### src/rtl/if_prefetch_pkg.sv
// ---------------------------------------------------------------------------
// if_prefetch_pkg
// Shared pipeline definitions for the instruction-fetch prefetch block:
//   - RESET_PC_DEFAULT : first fetch address after reset
//   - NOP_INST         : instruction word presented when no entry is queued
//   - fetch_state_e    : fetch FSM state encodings
//   - word_align()     : forces an address onto a 32-bit word boundary
// ---------------------------------------------------------------------------
package if_prefetch_pkg;

  localparam logic [31:0] RESET_PC_DEFAULT = 32'h0000_0000;
  localparam logic [31:0] NOP_INST         = 32'h0000_0000;

  // FETCH: normal prefetching.
  // DROP : a read issued before a redirect is still in flight; its data
  //        must be thrown away when it finally returns.
  typedef enum logic {
    FETCH = 1'b0,
    DROP  = 1'b1
  } fetch_state_e;

  function automatic logic [31:0] word_align(input logic [31:0] addr);
    return addr & 32'hFFFF_FFFC;
  endfunction

endpackage

### src/rtl/inst_fifo.sv
// ---------------------------------------------------------------------------
// inst_fifo
// Synchronous FIFO holding {pc, instruction} pairs, oldest first.
// Ports:
//   clk, reset       : clock, synchronous active-high reset
//   push, wdata      : write one entry (ignored when full)
//   pop              : consume head entry (ignored when empty)
//   flush            : discard all entries; wins over push/pop
//   rdata            : head entry (valid when !empty)
//   full, empty      : occupancy flags
//   count            : number of stored entries (0..DEPTH)
// ---------------------------------------------------------------------------
module inst_fifo #(
  parameter  int DEPTH = 4,
  parameter  int WIDTH = 64,
  localparam int AW    = $clog2(DEPTH),
  localparam int CW    = AW + 1
) (
  input  logic             clk,
  input  logic             reset,
  input  logic             push,
  input  logic             pop,
  input  logic             flush,
  input  logic [WIDTH-1:0] wdata,
  output logic [WIDTH-1:0] rdata,
  output logic             full,
  output logic             empty,
  output logic [CW-1:0]    count
);

  logic [AW-1:0]    wr_ptr_reg;
  logic [AW-1:0]    rd_ptr_reg;
  logic [CW-1:0]    count_reg;
  logic [WIDTH-1:0] entry_q [DEPTH];
  logic             do_push;
  logic             do_pop;

  assign full    = (count_reg == CW'(DEPTH));
  assign empty   = (count_reg == '0);
  assign count   = count_reg;
  assign do_push = push && !flush && !full;
  assign do_pop  = pop && !flush && !empty;

  // One register per entry; only the slot addressed by the write pointer loads.
  for (genvar gi = 0; gi < DEPTH; gi++) begin : g_entry
    logic [WIDTH-1:0] entry_reg;
    always_ff @(posedge clk) begin
      if (do_push && (wr_ptr_reg == AW'(gi))) begin
        entry_reg <= wdata;
      end
    end
    assign entry_q[gi] = entry_reg;
  end

  // Head is read straight from the entry registers: a push is visible on the
  // cycle after it is written, with no same-cycle bypass.
  assign rdata = entry_q[rd_ptr_reg];

  always_ff @(posedge clk) begin
    if (reset || flush) begin
      wr_ptr_reg <= '0;
      rd_ptr_reg <= '0;
      count_reg  <= '0;
    end else begin
      if (do_push) begin
        wr_ptr_reg <= wr_ptr_reg + AW'(1);
      end
      if (do_pop) begin
        rd_ptr_reg <= rd_ptr_reg + AW'(1);
      end
      case ({do_push, do_pop})
        2'b10:   count_reg <= count_reg + CW'(1);
        2'b01:   count_reg <= count_reg - CW'(1);
        default: count_reg <= count_reg;
      endcase
    end
  end

endmodule

### src/rtl/if_prefetch.sv
// ---------------------------------------------------------------------------
// if_prefetch
// Instruction prefetch queue sitting in front of the IF/ID register. Fetches
// sequential words ahead of decode, at most one read outstanding, and throws
// away queued and in-flight instructions on a redirect.
// Ports:
//   clk, reset                 : clock, synchronous active-high reset
//   mem_req, mem_addr          : instruction read request / word address
//   mem_ack, mem_rdata         : read completion / instruction word
//   redirect_valid, redirect_pc: taken branch/jump and its target
//   keep                       : IF/ID stall, holds the head entry
//   inst_valid, inst_pc,
//   inst_pcp4, inst_data       : head entry (zeros / NOP when empty)
// ---------------------------------------------------------------------------
module if_prefetch #(
  parameter int          DEPTH    = 4,
  parameter logic [31:0] RESET_PC = if_prefetch_pkg::RESET_PC_DEFAULT
) (
  input  logic        clk,
  input  logic        reset,
  output logic        mem_req,
  output logic [31:0] mem_addr,
  input  logic        mem_ack,
  input  logic [31:0] mem_rdata,
  input  logic        redirect_valid,
  input  logic [31:0] redirect_pc,
  input  logic        keep,
  output logic        inst_valid,
  output logic [31:0] inst_pc,
  output logic [31:0] inst_pcp4,
  output logic [31:0] inst_data
);

  import if_prefetch_pkg::*;

  localparam int CW = $clog2(DEPTH) + 1;

  fetch_state_e state_reg, state_next;
  logic [31:0]  fetch_pc_reg, fetch_pc_next;
  logic [31:0]  drop_addr_reg, drop_addr_next;
  logic         run_reg;

  logic         fifo_push;
  logic         fifo_pop;
  logic         fifo_flush;
  logic [63:0]  fifo_rdata;
  logic         fifo_full;
  logic         fifo_empty;
  logic [CW-1:0] fifo_count;

  // run_reg keeps mem_req low for the reset cycle itself while the rest of the
  // request logic stays a pure function of registered state.
  assign mem_req  = run_reg && ((state_reg == DROP) || (fifo_count < CW'(DEPTH)));
  // While dropping, the abandoned read's address must stay on the bus even
  // though fetch_pc already points at the redirect target.
  assign mem_addr = (state_reg == DROP) ? drop_addr_reg : fetch_pc_reg;

  assign fifo_pop = !fifo_empty && !keep && !redirect_valid;

  always_comb begin
    state_next     = state_reg;
    fetch_pc_next  = fetch_pc_reg;
    drop_addr_next = drop_addr_reg;
    fifo_push      = 1'b0;
    fifo_flush     = 1'b0;
    case (state_reg)
      FETCH: begin
        if (redirect_valid) begin
          fifo_flush    = 1'b1;
          fetch_pc_next = word_align(redirect_pc);
          if (mem_req && !mem_ack) begin
            state_next     = DROP;
            drop_addr_next = fetch_pc_reg;
          end
        end else if (mem_req && mem_ack && !fifo_full) begin
          fifo_push     = 1'b1;
          fetch_pc_next = fetch_pc_reg + 32'd4;
        end
      end
      DROP: begin
        if (redirect_valid) begin
          fifo_flush    = 1'b1;
          fetch_pc_next = word_align(redirect_pc);
        end
        if (mem_ack) begin
          state_next = FETCH;
        end
      end
      default: state_next = FETCH;
    endcase
  end

  always_ff @(posedge clk) begin
    if (reset) begin
      state_reg     <= FETCH;
      fetch_pc_reg  <= word_align(RESET_PC);
      drop_addr_reg <= '0;
      run_reg       <= 1'b0;
    end else begin
      state_reg     <= state_next;
      fetch_pc_reg  <= fetch_pc_next;
      drop_addr_reg <= drop_addr_next;
      run_reg       <= 1'b1;
    end
  end

  inst_fifo #(
    .DEPTH (DEPTH),
    .WIDTH (64)
  ) u_inst_fifo (
    .clk   (clk),
    .reset (reset),
    .push  (fifo_push),
    .pop   (fifo_pop),
    .flush (fifo_flush),
    .wdata ({mem_addr, mem_rdata}),
    .rdata (fifo_rdata),
    .full  (fifo_full),
    .empty (fifo_empty),
    .count (fifo_count)
  );

  assign inst_valid = !fifo_empty;
  assign inst_pc    = fifo_empty ? 32'h0000_0000 : fifo_rdata[63:32];
  assign inst_pcp4  = fifo_empty ? 32'h0000_0000 : (fifo_rdata[63:32] + 32'd4);
  assign inst_data  = fifo_empty ? NOP_INST : fifo_rdata[31:0];

endmodule

### config.mk
export PLATFORM = ihp-sg13g2
export DESIGN_NAME = if_prefetch
export DESIGN_NICKNAME = d
export VERILOG_FILES = /design/src/rtl/if_prefetch_pkg.sv /design/src/rtl/inst_fifo.sv /design/src/rtl/if_prefetch.sv
export SDC_FILE = /design/constraint.sdc
export NUM_CORES = 1
export LEC_CHECK = 0
export BUFFER_PORTS_ARGS = -buffer_cell sg13g2_buf_2
export CORE_MARGIN = 20
export CORE_UTILIZATION = 58
export DETAILED_ROUTE_END_ITERATION = 7
export GPL_ROUTABILITY_DRIVEN = 0
export PLACE_DENSITY = 0.9
export SYNTH_ARGS = -nofsm -noshare
export SYNTH_HDL_FRONTEND = slang
export SYNTH_SLANG_ARGS = --single-unit
### constraint.sdc
create_clock -name clk -period 2 [get_ports clk]
set_input_delay 0.3 -clock clk [delete_from_list [all_inputs] [get_ports clk]]
set_output_delay 0.3 -clock clk [all_outputs]
set_load 0.005 [all_outputs]
==> impl_metrics.env, run 1 <==
export IMPL_wirelength_um=69070
export IMPL_cts_tree="built"
export IMPL_dieArea_sq_um=69240
export IMPL_wl_metal4_um=5127
export IMPL_core_area_sq_um=48830
export IMPL_failed_checks="setup timing"
export IMPL_setup_viol=24
export IMPL_drv_fanout=0
export IMPL_r2r_cells=7
export IMPL_largest_reg_flops=248
export IMPL_whs_endpoint="fetch_pc_reg[17]"
export IMPL_clock_root_buffer="buf_8"
export IMPL_die_w_um=263.1
export IMPL_cts_buffer_depth=3
export IMPL_metal2_length_um=35950
export IMPL_r2r_start="u_inst_fifo.count[2]"
export IMPL_vias=13650
export IMPL_rows=58
export IMPL_p_seq_share_pct=58.4
export IMPL_r2r_end="u_inst_fifo.g_entry[1].entry_reg[43]"
export IMPL_hp_class="input pin to flip-flop"
export IMPL_die_h_um=263.1
export IMPL_grt_max_degree=9
export IMPL_cts_sinks=317
export IMPL_cp_data_required_time_ns=1.70
export IMPL_ir_drop_mv=6.433
export IMPL_antennaDiodeCount=0
export IMPL_hold_viol_final=0
export IMPL_worst_slew_pin_slew_ns=0.4633
export IMPL_hpwl_um=44980
export IMPL_tap_cell_count=0
export IMPL_ys_ff_latch=317
export IMPL_drtAntennaViolNets=0
export IMPL_clk_pin_slew_ns=0.03
export IMPL_cts_hold_buffers=0
export IMPL_fmax_mhz=440.0
export IMPL_clock_latency_ns=0.31
export IMPL_avgSynthCellArea_sq_um=19.42
export IMPL_numCtsBuffers=49
export IMPL_p_sw_uw=3021
export IMPL_intPower_uw=13440
export IMPL_syn_cell_area_sq_um=28880
export IMPL_placed_cell_area_sq_um=33580
export IMPL_end_kind="output pin"
export IMPL_skew_ns=0.009286
export IMPL_crit_arrival_ns=1.97
export IMPL_synthCells=1487
export IMPL_period_needed_ns=2.273
export IMPL_synth_cell_types=38
export IMPL_area_growth_pct=25.45
export IMPL_antenna_found_initial=0
export IMPL_pin_count=199
export IMPL_period_share_pct=113.6
export IMPL_powerDensity_nw_per_um2=454.4
export IMPL_outcome="complete, but fails checks"
export IMPL_cap_violations=0
export IMPL_synth_top_cell_area_share_pct=53.78
export IMPL_swShare_pct=18.35
export IMPL_fin_nets=2206
export IMPL_io_buffers=190
export IMPL_leakagePower_uw=1.085
export IMPL_worstPathMaxFanout=6
export IMPL_final_area_sq_um=36230
export IMPL_wl_metal3_um=27950
export IMPL_grtUsageTotal_pct=12.29
export IMPL_wl_per_cell_um=32.34
export IMPL_rsz0062_at_grt="yes"
export IMPL_ys_warn_count=1
export IMPL_grt_pass1_wl_um=99840
export IMPL_start_util_pct=59.14
export IMPL_fillers=1828
export IMPL_worstHoldStart="reset"
export IMPL_pre_cts_slack_ns=-0.03149
export IMPL_topRoutingLayerUsed="Metal5"
export IMPL_clkPwrFrac_pct=31.2
export IMPL_layout_drive_gt1_share_pct=16.85
export IMPL_slew_headroom_pct=81.52
export IMPL_r2r_slack_ns=0.15
export IMPL_synthTopCellsByArea="dfrbpq_1 (54%), mux2_1 (8.5%), mux4_1 (8.2%), a21oi_1 (6.6%), nor2_1 (4.5%)"
export IMPL_whs_path_depth=2
export IMPL_start_kind="flip-flop"
export IMPL_drc=0
export IMPL_htreeDepth=3
export IMPL_first_global_vias=13460
export IMPL_worst_setup_path_type="flip-flop to output pin"
export IMPL_synth_largest_area_cell="dfrbpq_1"
export IMPL_drtIter0Drc=1087
export IMPL_routed_via_density=6.390
export IMPL_setup_ws_ns=-0.2729
export IMPL_yosysSeqAreaShare_pct=53.78
export IMPL_finalMaxSlewViolations=0
export IMPL_comb_power_share_pct=10.4
export IMPL_grt_overflow_total=0
export IMPL_dr_pass1_iters=4
==> cell usage after synthesis <==
cell type and number:
a21o_1 10, and4_1 8, buf_8 2, and3_1 6, nor2_1 180, inv_1 47
nor2b_1 90, nand3b_1 2, buf_2 15, nand4_1 13, tiehi 1, buf_4 3
a21oi_2 1, buf_1 111, xor2_1 21, a22oi_1 15, xnor2_1 11, or3_1 5
nor3_1 17, nand2b_1 7, nor4_1 7, buf_16 2, mux2_1 136, and2_1 13
or2_1 5, nand2_2 2, nor4_2 4, dfrbpq_1 317, mux4_1 62, nand3_1 20
nor3_2 1, or4_1 2, tielo 1, o21ai_1 35, a221oi_1 4, a21oi_1 210
nor2_2 1, nand2_1 100
==> worst max-delay path, cell delays in order (launching register included) <==
cell and delay, ns:
dfrbpq_1 0.24, buf_2 0.19, mux4_1 0.20, nand4_1 0.19, nor4_2 0.20, buf_8 0.14
buf_8 0.08, nand4_1 0.13, xor2_1 0.14, nor2_1 0.07, buf_2 0.09
==> cell type report <==
class / count / area [sq um] / share of cell area, %
multi-input cells: 988 / 12100 / 33.41
tie cells: 323 / 2344 / 6.471
inverters: 47 / 257.6 / 0.7112
clock buffers: 50 / 2050 / 5.660
flip-flops and latches: 317 / 15530 / 42.87
repair buffers: 411 / 3941 / 10.88
==> repair_timing <==
action                                  4_1_cts  5_1_grt
resized for setup                            40       33
setup buffers                                23        7
endpoints found under the setup margin       69       56
pin swaps                                    14       10
==> metal layers <==
layer | track usage [%] | vias up
Metal1 | - | 6434
Metal4 | 1.019 | 10
Metal3 | 17.74 | 727
Metal2 | 32.09 | 6478
Metal5 | 0 | -
==> worst max-delay path by stage <==
stage,start,endpoint,slack [ns],cells after the start
floorplan,u_inst_fifo.rd_ptr_reg[0],inst_pcp4[28],0.32,9
global placement,u_inst_fifo.rd_ptr_reg[0],inst_pcp4[29],-0.004,10
detailed placement,u_inst_fifo.rd_ptr_reg[0],inst_data[17],-0.03,7
CTS,u_inst_fifo.rd_ptr_reg[0],inst_pcp4[27],-0.21,10
global route,u_inst_fifo.rd_ptr_reg[1],inst_pcp4[27],-0.36,10
finish,u_inst_fifo.rd_ptr_reg[1],inst_pcp4[27],-0.27,10
==> cell families (layout without fill, tap and decap cells) <==
kind of cell              after synthesis  count (layout)  synth area share (%)
DFF                                   317             317                 53.78
other                                   2             323               0.05026
and+or+nand+nor                       483             483                 14.11
xor gates and xnor gates               32              32                 1.608
muxes                                 198             198                 16.73
buffers and inverters                 180             508                 4.775
AOI/OAI and AO/OA                     275             275                 8.951
==> power by group through the flow <==
stage	Combinational [uW]	Clock [uW]	Sequential, uW
3_3_place_gp	1440	0	9600
5_1_grt	1840	5330	9650
3_5_place_dp	1510	0	9630
6_report	1710	5130	9620
4_1_cts	1590	5080	9590
2_1_floorplan	1060	0	9530
==> layout by cell type, fill, tap and decap left out, types with 7 or more instances in the layout <==
master,netlist,routed
a21o_1,10,10
a21oi_1,210,201
a21oi_2,1,10
a22oi_1,15,15
and2_1,13,13
and4_1,8,8
buf_1,111,140
buf_16,2,40
buf_2,15,232
buf_4,3,11
buf_8,2,38
dfrbpq_1,317,316
inv_1,47,46
mux2_1,136,136
mux4_1,62,62
nand2_1,100,91
nand2_2,2,11
nand2b_1,7,7
nand3_1,20,20
nand4_1,13,13
nor2_1,180,177
nor2b_1,90,90
nor3_1,17,11
nor3_2,1,7
o21ai_1,35,35
tiehi,1,317
xnor2_1,11,11
xor2_1,21,21
==> metrics by stage <==
| step | TNS (ns) | util [%] | std cells | hold WS, ns | power [uW] |
|---|---|---|---|---|---|
| after floorplan | 0 | - | 1808 | 0.2785 | 10600 |
| final | -4.412 | 74.19 | 2136 | 0.1428 | 16460 |
| after global routing | -6.420 | 74.19 | 2136 | 0.1097 | 16820 |
| after CTS | -3.403 | 73.77 | 2130 | 0.1195 | 16250 |
| after global placement | -0.003569 | 68.75 | 2056 | 0.2865 | 11050 |
| after detailed placement | -0.1549 | 68.76 | 2057 | 0.2913 | 11140 |
(Power assumes the default switching activity.)
==> inputs of run 2 (changes only) <==
--- a/config.mk
+++ b/config.mk
@@ -5,12 +5,13 @@
 export SDC_FILE = /design/constraint.sdc
 export NUM_CORES = 1
 export LEC_CHECK = 0
+export ABC_AREA = 1
 export BUFFER_PORTS_ARGS = -buffer_cell sg13g2_buf_2
 export CORE_MARGIN = 20
-export CORE_UTILIZATION = 58
+export CORE_UTILIZATION = 59
 export DETAILED_ROUTE_END_ITERATION = 7
 export GPL_ROUTABILITY_DRIVEN = 0
-export PLACE_DENSITY = 0.9
+export PLACE_DENSITY = 0.91
 export SYNTH_ARGS = -nofsm -noshare
 export SYNTH_HDL_FRONTEND = slang
 export SYNTH_SLANG_ARGS = --single-unit
==> impl_metrics.env, run 2 <==
export IMPL_outcome="complete, but fails checks"
export IMPL_failed_checks="setup timing"
export IMPL_skew_ns=0.02486
export IMPL_drtAntennaViolNets=0
export IMPL_fmax_mhz=312.4
export IMPL_wl_metal4_um=7082
export IMPL_worstPathMaxFanout=7
export IMPL_dr_pass1_iters=5
export IMPL_yosysSeqAreaShare_pct=52.25
export IMPL_leakagePower_uw=0.9712
export IMPL_start_util_pct=60.48
export IMPL_start_kind="flip-flop"
export IMPL_hold_viol_final=0
export IMPL_first_global_vias=16490
export IMPL_setup_ws_ns=-1.201
export IMPL_drc=0
export IMPL_cp_top_family="simple AND/OR/NAND/NOR gates"
export IMPL_grt_overflow_total=0
export IMPL_antenna_found_initial=0
export IMPL_drtIter0Drc=1262
export IMPL_metal2_length_um=38890
export IMPL_wl_per_cell_um=27.80
export IMPL_htreeDepth=3
export IMPL_clock_root_buffer="buf_8"
export IMPL_slew_headroom_pct=79.89
export IMPL_routed_via_density=6.074
export IMPL_synth_largest_area_cell="dfrbpq_1"
export IMPL_end_kind="output pin"
export IMPL_synthTopCellsByArea="dfrbpq_1 (52%), a21oi_1 (8.6%), o21ai_1 (8.0%), nand2_1 (5.9%), inv_1 (4.2%)"
export IMPL_dominantRegCellSynth="dfrbpq_1"
export IMPL_synthTopCellsByCount="dfrbpq_1 (317), a21oi_1 (283), o21ai_1 (261)"
export IMPL_core_area_sq_um=49140
export IMPL_dieArea_sq_um=69930
export IMPL_clk_pin_slew_ns=0.03
export IMPL_cp_slowest_cell="dfrbpq_2"
export IMPL_die_w_um=264.5
export IMPL_synth_comb_area_leader="compound AO/OA/AOI/OAI gates"
export IMPL_cts_sinks=317
export IMPL_grtUsageTotal_pct=14.19
export IMPL_syn_cell_area_sq_um=29720
export IMPL_synth_xor_area_share_pct=0.5372
export IMPL_worst_slew_pin_slew_ns=0.5042
export IMPL_synth_cell_types=32
export IMPL_cpMostUsedCell="nor2_2"
export IMPL_ys_warn_count=1
export IMPL_final_common_cell="buf_1"
export IMPL_whs_ns=0.1659
export IMPL_largest_reg_flops=248
export IMPL_ff_latch_area_sq_um=15540
export IMPL_cts_tree="built"
export IMPL_synthCells=1992
export IMPL_rows=58
export IMPL_fin_nets=2862
export IMPL_multi_input_area_sq_um=11740
export IMPL_grt_pass1_wl_um=117000
export IMPL_synth_compound_area_share_pct=18.14
export IMPL_fillers=1897
export IMPL_wl_metal3_um=31560
export IMPL_path_buf_inv=7
export IMPL_cts_buffer_depth=3
export IMPL_grt_max_degree=9
export IMPL_die_h_um=264.5
export IMPL_rsz0062_at_grt="yes"
export IMPL_crit_arrival_ns=2.90
export IMPL_period_needed_ns=3.201
export IMPL_hp_class="input pin to flip-flop"
export IMPL_worst_setup_path_type="flip-flop to output pin"
export IMPL_cap_violations=0
export IMPL_cts_hold_buffers=0
export IMPL_synth_most_common_cell="dfrbpq_1"
export IMPL_avgSynthCellArea_sq_um=14.92
export IMPL_ys_ff_latch=317
export IMPL_crit_chain="buf_16 -> buf_8 -> buf_8 -> o21ai_1 -> nand2_1 -> inv_1 -> nand2_2 -> nor2_2 -> nand2b_2 -> nor2_2 -> nand2b_2 -> nor2_2 -> nand2b_2 -> nor2_2 -> nand4_1 -> nor3_2 -> nand2_2 -> nor2_2 -> nand4_1 -> buf_1 -> buf_2 -> or2_1 -> and2_1 -> buf_2"
export IMPL_period_share_pct=160.0
export IMPL_final_setup_tns_ns=-23.68
export IMPL_wirelength_um=77610
export IMPL_pre_cts_slack_ns=-0.6959
export IMPL_setup_viol=35
export IMPL_pin_count=199
export IMPL_p_total_uw=15870
export IMPL_critPathMaxStageDelay_ns=0.20
export IMPL_cp_data_required_time_ns=1.70
export IMPL_area_growth_pct=28.99
export IMPL_drv_fanout=0
export IMPL_ir_drop_mv=13.25
export IMPL_layout_drive_gt1_share_pct=14.94
export IMPL_yosys_area_share_simple_pct=16.70
export IMPL_antennaDiodeCount=0
export IMPL_muxShareOfSynthArea_pct=3.296
export IMPL_io_buffers=190
export IMPL_synth_top_cell_area_share_pct=52.25
export IMPL_clock_latency_ns=0.32
export IMPL_layout_common_cells="buf_1 (332), tiehi (317), dfrbpq_1 (313)"
export IMPL_finalMaxSlewViolations=0
export IMPL_numCtsBuffers=49
export IMPL_powerDensity_nw_per_um2=413.9
export IMPL_hpwl_um=50610
export IMPL_tap_cell_count=0
export IMPL_vias=16960
## run 2: cell types whose count changed after synthesis, sizes merged, moves of 72 or more
| cell | delta |
|---|---|
| nand2 | +151 |
| mux2 | -82 |
| nand2b | +82 |
| inv | +182 |
| o21ai | +226 |
| nor2b | -83 |
| a21oi | +72 |
## run 2: area by class of cell
cell class | instances | share of cell area, %
sequential | 317 | 40.52
timing repair buffer | 610 | 14.02
multi-input combinational | 1263 | 30.61
tie | 323 | 6.114
clock buffer | 50 | 5.348
inverter | 229 | 3.388
## run 2: kinds of logic (layout without fill, tap and decap cells)
logic type / Yosys count / count (layout)
muxes: 54 / 54
xor gates and xnor gates: 11 / 11
buffers and inverters: 410 / 889
and+or+nand+nor: 617 / 617
DFF: 317 / 317
other: 2 / 323
AOI/OAI and AO/OA: 581 / 581
## run 2: layer usage
| layer | global-route usage (%) | vias to the layer above | share of wire [%] |
|---|---|---|---|
| Metal1 | - | 7971 | - |
| Metal3 | 20.42 | 1044 | 41 |
| Metal5 | 0 | - | 0.10 |
| Metal2 | 36.95 | 7927 | 50 |
| Metal4 | 1.323 | 18 | 9.1 |
## run 2: power by group
group / total, uW / internal (uW) / switching [uW]
sequential: 9190 / 9040 / 151
combinational: 1520 / 587 / 933
clock: 5160 / 3270 / 1890
## run 2: worst paths after layout
check | from | end | slack (ns) | cells past startpoint
setup reg to reg | fetch_pc_reg[2] | fetch_pc_reg[31] | -0.42 | 20
hold / removal | reset | state_reg | 0.17 | 2
setup / recovery | u_inst_fifo.rd_ptr_reg[0] | inst_pcp4[27] | -1.20 | 24
hold reg to reg | u_inst_fifo.g_entry[1].entry_reg[22] | u_inst_fifo.g_entry[1].entry_reg[22] | 0.29 | 2
## run 2: worst reg2reg max path, stage delays in order (launching register included)
cell and delay (ns):
dfrbpq_2 0.19, nand2_2 0.07, nor3_2 0.12, nand4_1 0.14, buf_1 0.11, nor3_2 0.09, nand4_1 0.12, buf_2 0.11
nor3_2 0.08, nand4_1 0.15, nor3_2 0.13, nand3_1 0.16, nor3_2 0.15, nand3_1 0.11, buf_4 0.12, nor3_2 0.14
nand2_1 0.07, nand2_1 0.04, nand3_1 0.08, nand2_1 0.06, a21oi_2 0.05
## run 2: timing repair
item                                    in CTS  in global routing
hold endpoints to repair                     0                  0
pin swaps                                   17                 34
setup buffers                              130                 59
endpoints found under the setup margin      65                162
resized for setup                           47                 87
## run 2: stage by stage
step	area (sq um)	instances	util [%]
after floorplan	32100	2313	-
after global placement	35160	2670	71.55
after detailed placement	35180	2672	71.58
after CTS	38330	2850	77.98
after global routing	38340	2792	78.01
final	38340	2792	78.01
==> inputs of run 3 (changes only) <==
--- a/config.mk
+++ b/config.mk
@@ -11,7 +11,7 @@
 export CORE_UTILIZATION = 59
 export DETAILED_ROUTE_END_ITERATION = 7
 export GPL_ROUTABILITY_DRIVEN = 0
-export PLACE_DENSITY = 0.91
+export PLACE_DENSITY = 0.82
 export SYNTH_ARGS = -nofsm -noshare
 export SYNTH_HDL_FRONTEND = slang
 export SYNTH_SLANG_ARGS = --single-unit
==> impl_metrics.env, run 3 (synthesis results as in run 2) <==
export IMPL_outcome="complete, but fails checks"
export IMPL_failed_checks="setup timing"
export IMPL_slew_headroom_pct=81.84
export IMPL_cp_slowest_cell="dfrbpq_2"
export IMPL_die_h_um=264.5
export IMPL_die_w_um=264.5
export IMPL_top_usage_layer="Metal2"
export IMPL_worst_setup_path_type="flip-flop to output pin"
export IMPL_hp_class="input pin to flip-flop"
export IMPL_cts_buffer_depth=3
export IMPL_end_kind="output pin"
export IMPL_final_area_sq_um=38360
export IMPL_tap_cell_count=0
export IMPL_drtAntennaViolNets=0
export IMPL_rows=58
export IMPL_clock_latency_ns=0.31
export IMPL_layout_drive_gt1_share_pct=14.77
export IMPL_dieArea_sq_um=69930
export IMPL_io_buffers=190
export IMPL_largest_reg_flops=248
export IMPL_antenna_found_initial=0
export IMPL_fmax_mhz=297.0
export IMPL_grt_max_degree=9
export IMPL_cts_sinks=317
export IMPL_grt_pass1_wl_um=106500
export IMPL_wirelength_um=69520
export IMPL_drv_fanout=0
export IMPL_grt_overflow_total=0
export IMPL_wl_per_cell_um=24.86
export IMPL_setup_ws_ns=-1.367
export IMPL_start_util_pct=60.48
export IMPL_ir_drop_mv=7.731
export IMPL_placedCellCount=2674
export IMPL_crit_arrival_ns=3.07
export IMPL_final_util_pct=78.05
export IMPL_hpwl_um=49780
export IMPL_layout_common_cells="buf_1 (341), tiehi (317), dfrbpq_1 (315)"
export IMPL_path_buf_inv=5
export IMPL_use_metal3_pct=19.38
export IMPL_grtUsageTotal_pct=12.84
export IMPL_placed_cell_area_sq_um=35220
export IMPL_critPathMaxStageDelay_ns=0.23
export IMPL_area_growth_pct=29.05
export IMPL_cap_violations=0
export IMPL_antennaDiodeCount=0
export IMPL_cp_top_family="simple AND/OR/NAND/NOR gates"
export IMPL_stdcell_count=2797
export IMPL_start_kind="flip-flop"
export IMPL_final_common_cell="buf_1"
export IMPL_core_area_sq_um=49140
export IMPL_routed_via_density=5.684
export IMPL_first_global_vias=15670
export IMPL_vias=15900
export IMPL_grt_use_metal2_pct=32.28
export IMPL_worstPathMaxFanout=8
export IMPL_cts_tree="built"
export IMPL_use_metal4_pct=1.181
export IMPL_drtIter0Drc=1043
export IMPL_clk_pin_slew_ns=0.03
export IMPL_hold_viol_final=0
export IMPL_cts_hold_buffers=0
export IMPL_final_setup_tns_ns=-27.22
export IMPL_dr_pass1_iters=5
export IMPL_cpMostUsedCell="nor2_2"
export IMPL_worst_slew_pin_slew_ns=0.4553
export IMPL_pin_count=199
export IMPL_finalMaxSlewViolations=0
export IMPL_rsz0062_at_grt="yes"
export IMPL_period_needed_ns=3.367
export IMPL_cp_data_required_time_ns=1.70
export IMPL_setup_viol=54
export IMPL_htreeDepth=3
export IMPL_skew_ns=0.008241
export IMPL_fin_nets=2867
export IMPL_period_share_pct=168.3
export IMPL_drc=0
export IMPL_numCtsBuffers=49
export IMPL_leakagePower_uw=0.9389
export IMPL_clock_root_buffer="buf_8"
export IMPL_powerDensity_nw_per_um2=410.4
==> run 3: cell count changes in the layout (fill, tap and decap cells not counted), moves of 2 or more <==
cell      previous run  this run
buf_1              332       341
buf_2              242       237
nor2_1             159       155
nor2_2              16        20
buf_4               16        19
nor3_1              14        11
nor3_2              13        16
buf_8               27        25
dfrbpq_1           313       315
dfrbpq_2             4         2
inv_1              223       221
inv_2                3         5
nor2b_1              4         6
nor2b_2              3         1
==> run 3: metrics by stage <==
| step | setup WS, ns | hold slack (ns) | power, uW |
|---|---|---|---|
| floorplan | -0.4540 | 0.2654 | 10020 |
| global placement | -0.6740 | 0.2745 | 10490 |
| detailed placement | -0.6930 | 0.2780 | 10550 |
| CTS | -1.052 | 0.1480 | 15670 |
| global route | -1.600 | 0.1519 | 16160 |
| finish | -1.367 | 0.1815 | 15740 |
==> run 3: cell type report <==
type	instances	area (sq um)
sequential	317	15530
multi-input combinational	1263	11740
fill	2044	10790
timing repair buffer	615	5391
tie	323	2344
clock buffer	50	2050
inverter	229	1303
==> run 3: worst reg2reg max path, stage delays in order, from the launching register on <==
cell      delay, ns
dfrbpq_1       0.19
nand2_2        0.07
nor3_2         0.12
nand4_1        0.17
nor3_2         0.12
nand4_1        0.18
nor3_2         0.15
nand4_1        0.19
nor3_2         0.14
nand3_1        0.10
buf_4          0.11
nor3_2         0.10
nand3_1        0.18
nor2_2         0.12
buf_2          0.10
xnor2_1        0.09
a21o_1         0.13
a21oi_2        0.05
==> run 3: metal layers <==
metal,up-vias,part of all wire [%],routed length [um]
Metal2,7242,51,35370
Metal3,664,42,29520
Metal4,2,6.7,4628
Metal1,7990,-,-
Metal5,-,0.0086,6
==> run 3: worst paths after layout <==
path / from / endpoint / slack (ns) / cells past startpoint
hold / removal: redirect_pc[5] / fetch_pc_reg[5] / 0.18 / 3
hold reg to reg: u_inst_fifo.g_entry[1].entry_reg[22] / u_inst_fifo.g_entry[1].entry_reg[22] / 0.28 / 2
setup / recovery: u_inst_fifo.rd_ptr_reg[0] / inst_pcp4[31] / -1.37 / 29
setup reg to reg: fetch_pc_reg[2] / fetch_pc_reg[28] / -0.43 / 17
==> run 3: repair_timing <==
item,4_1_cts,5_1_grt
gates resized for setup,67,56
setup buffers,111,34
pin swaps,26,35
setup endpoints to repair,81,160
==> run 3: where the power goes <==
group / internal (uW) / switching, uW
clock: 3260 / 1830
sequential: 9040 / 134
combinational: 582 / 890
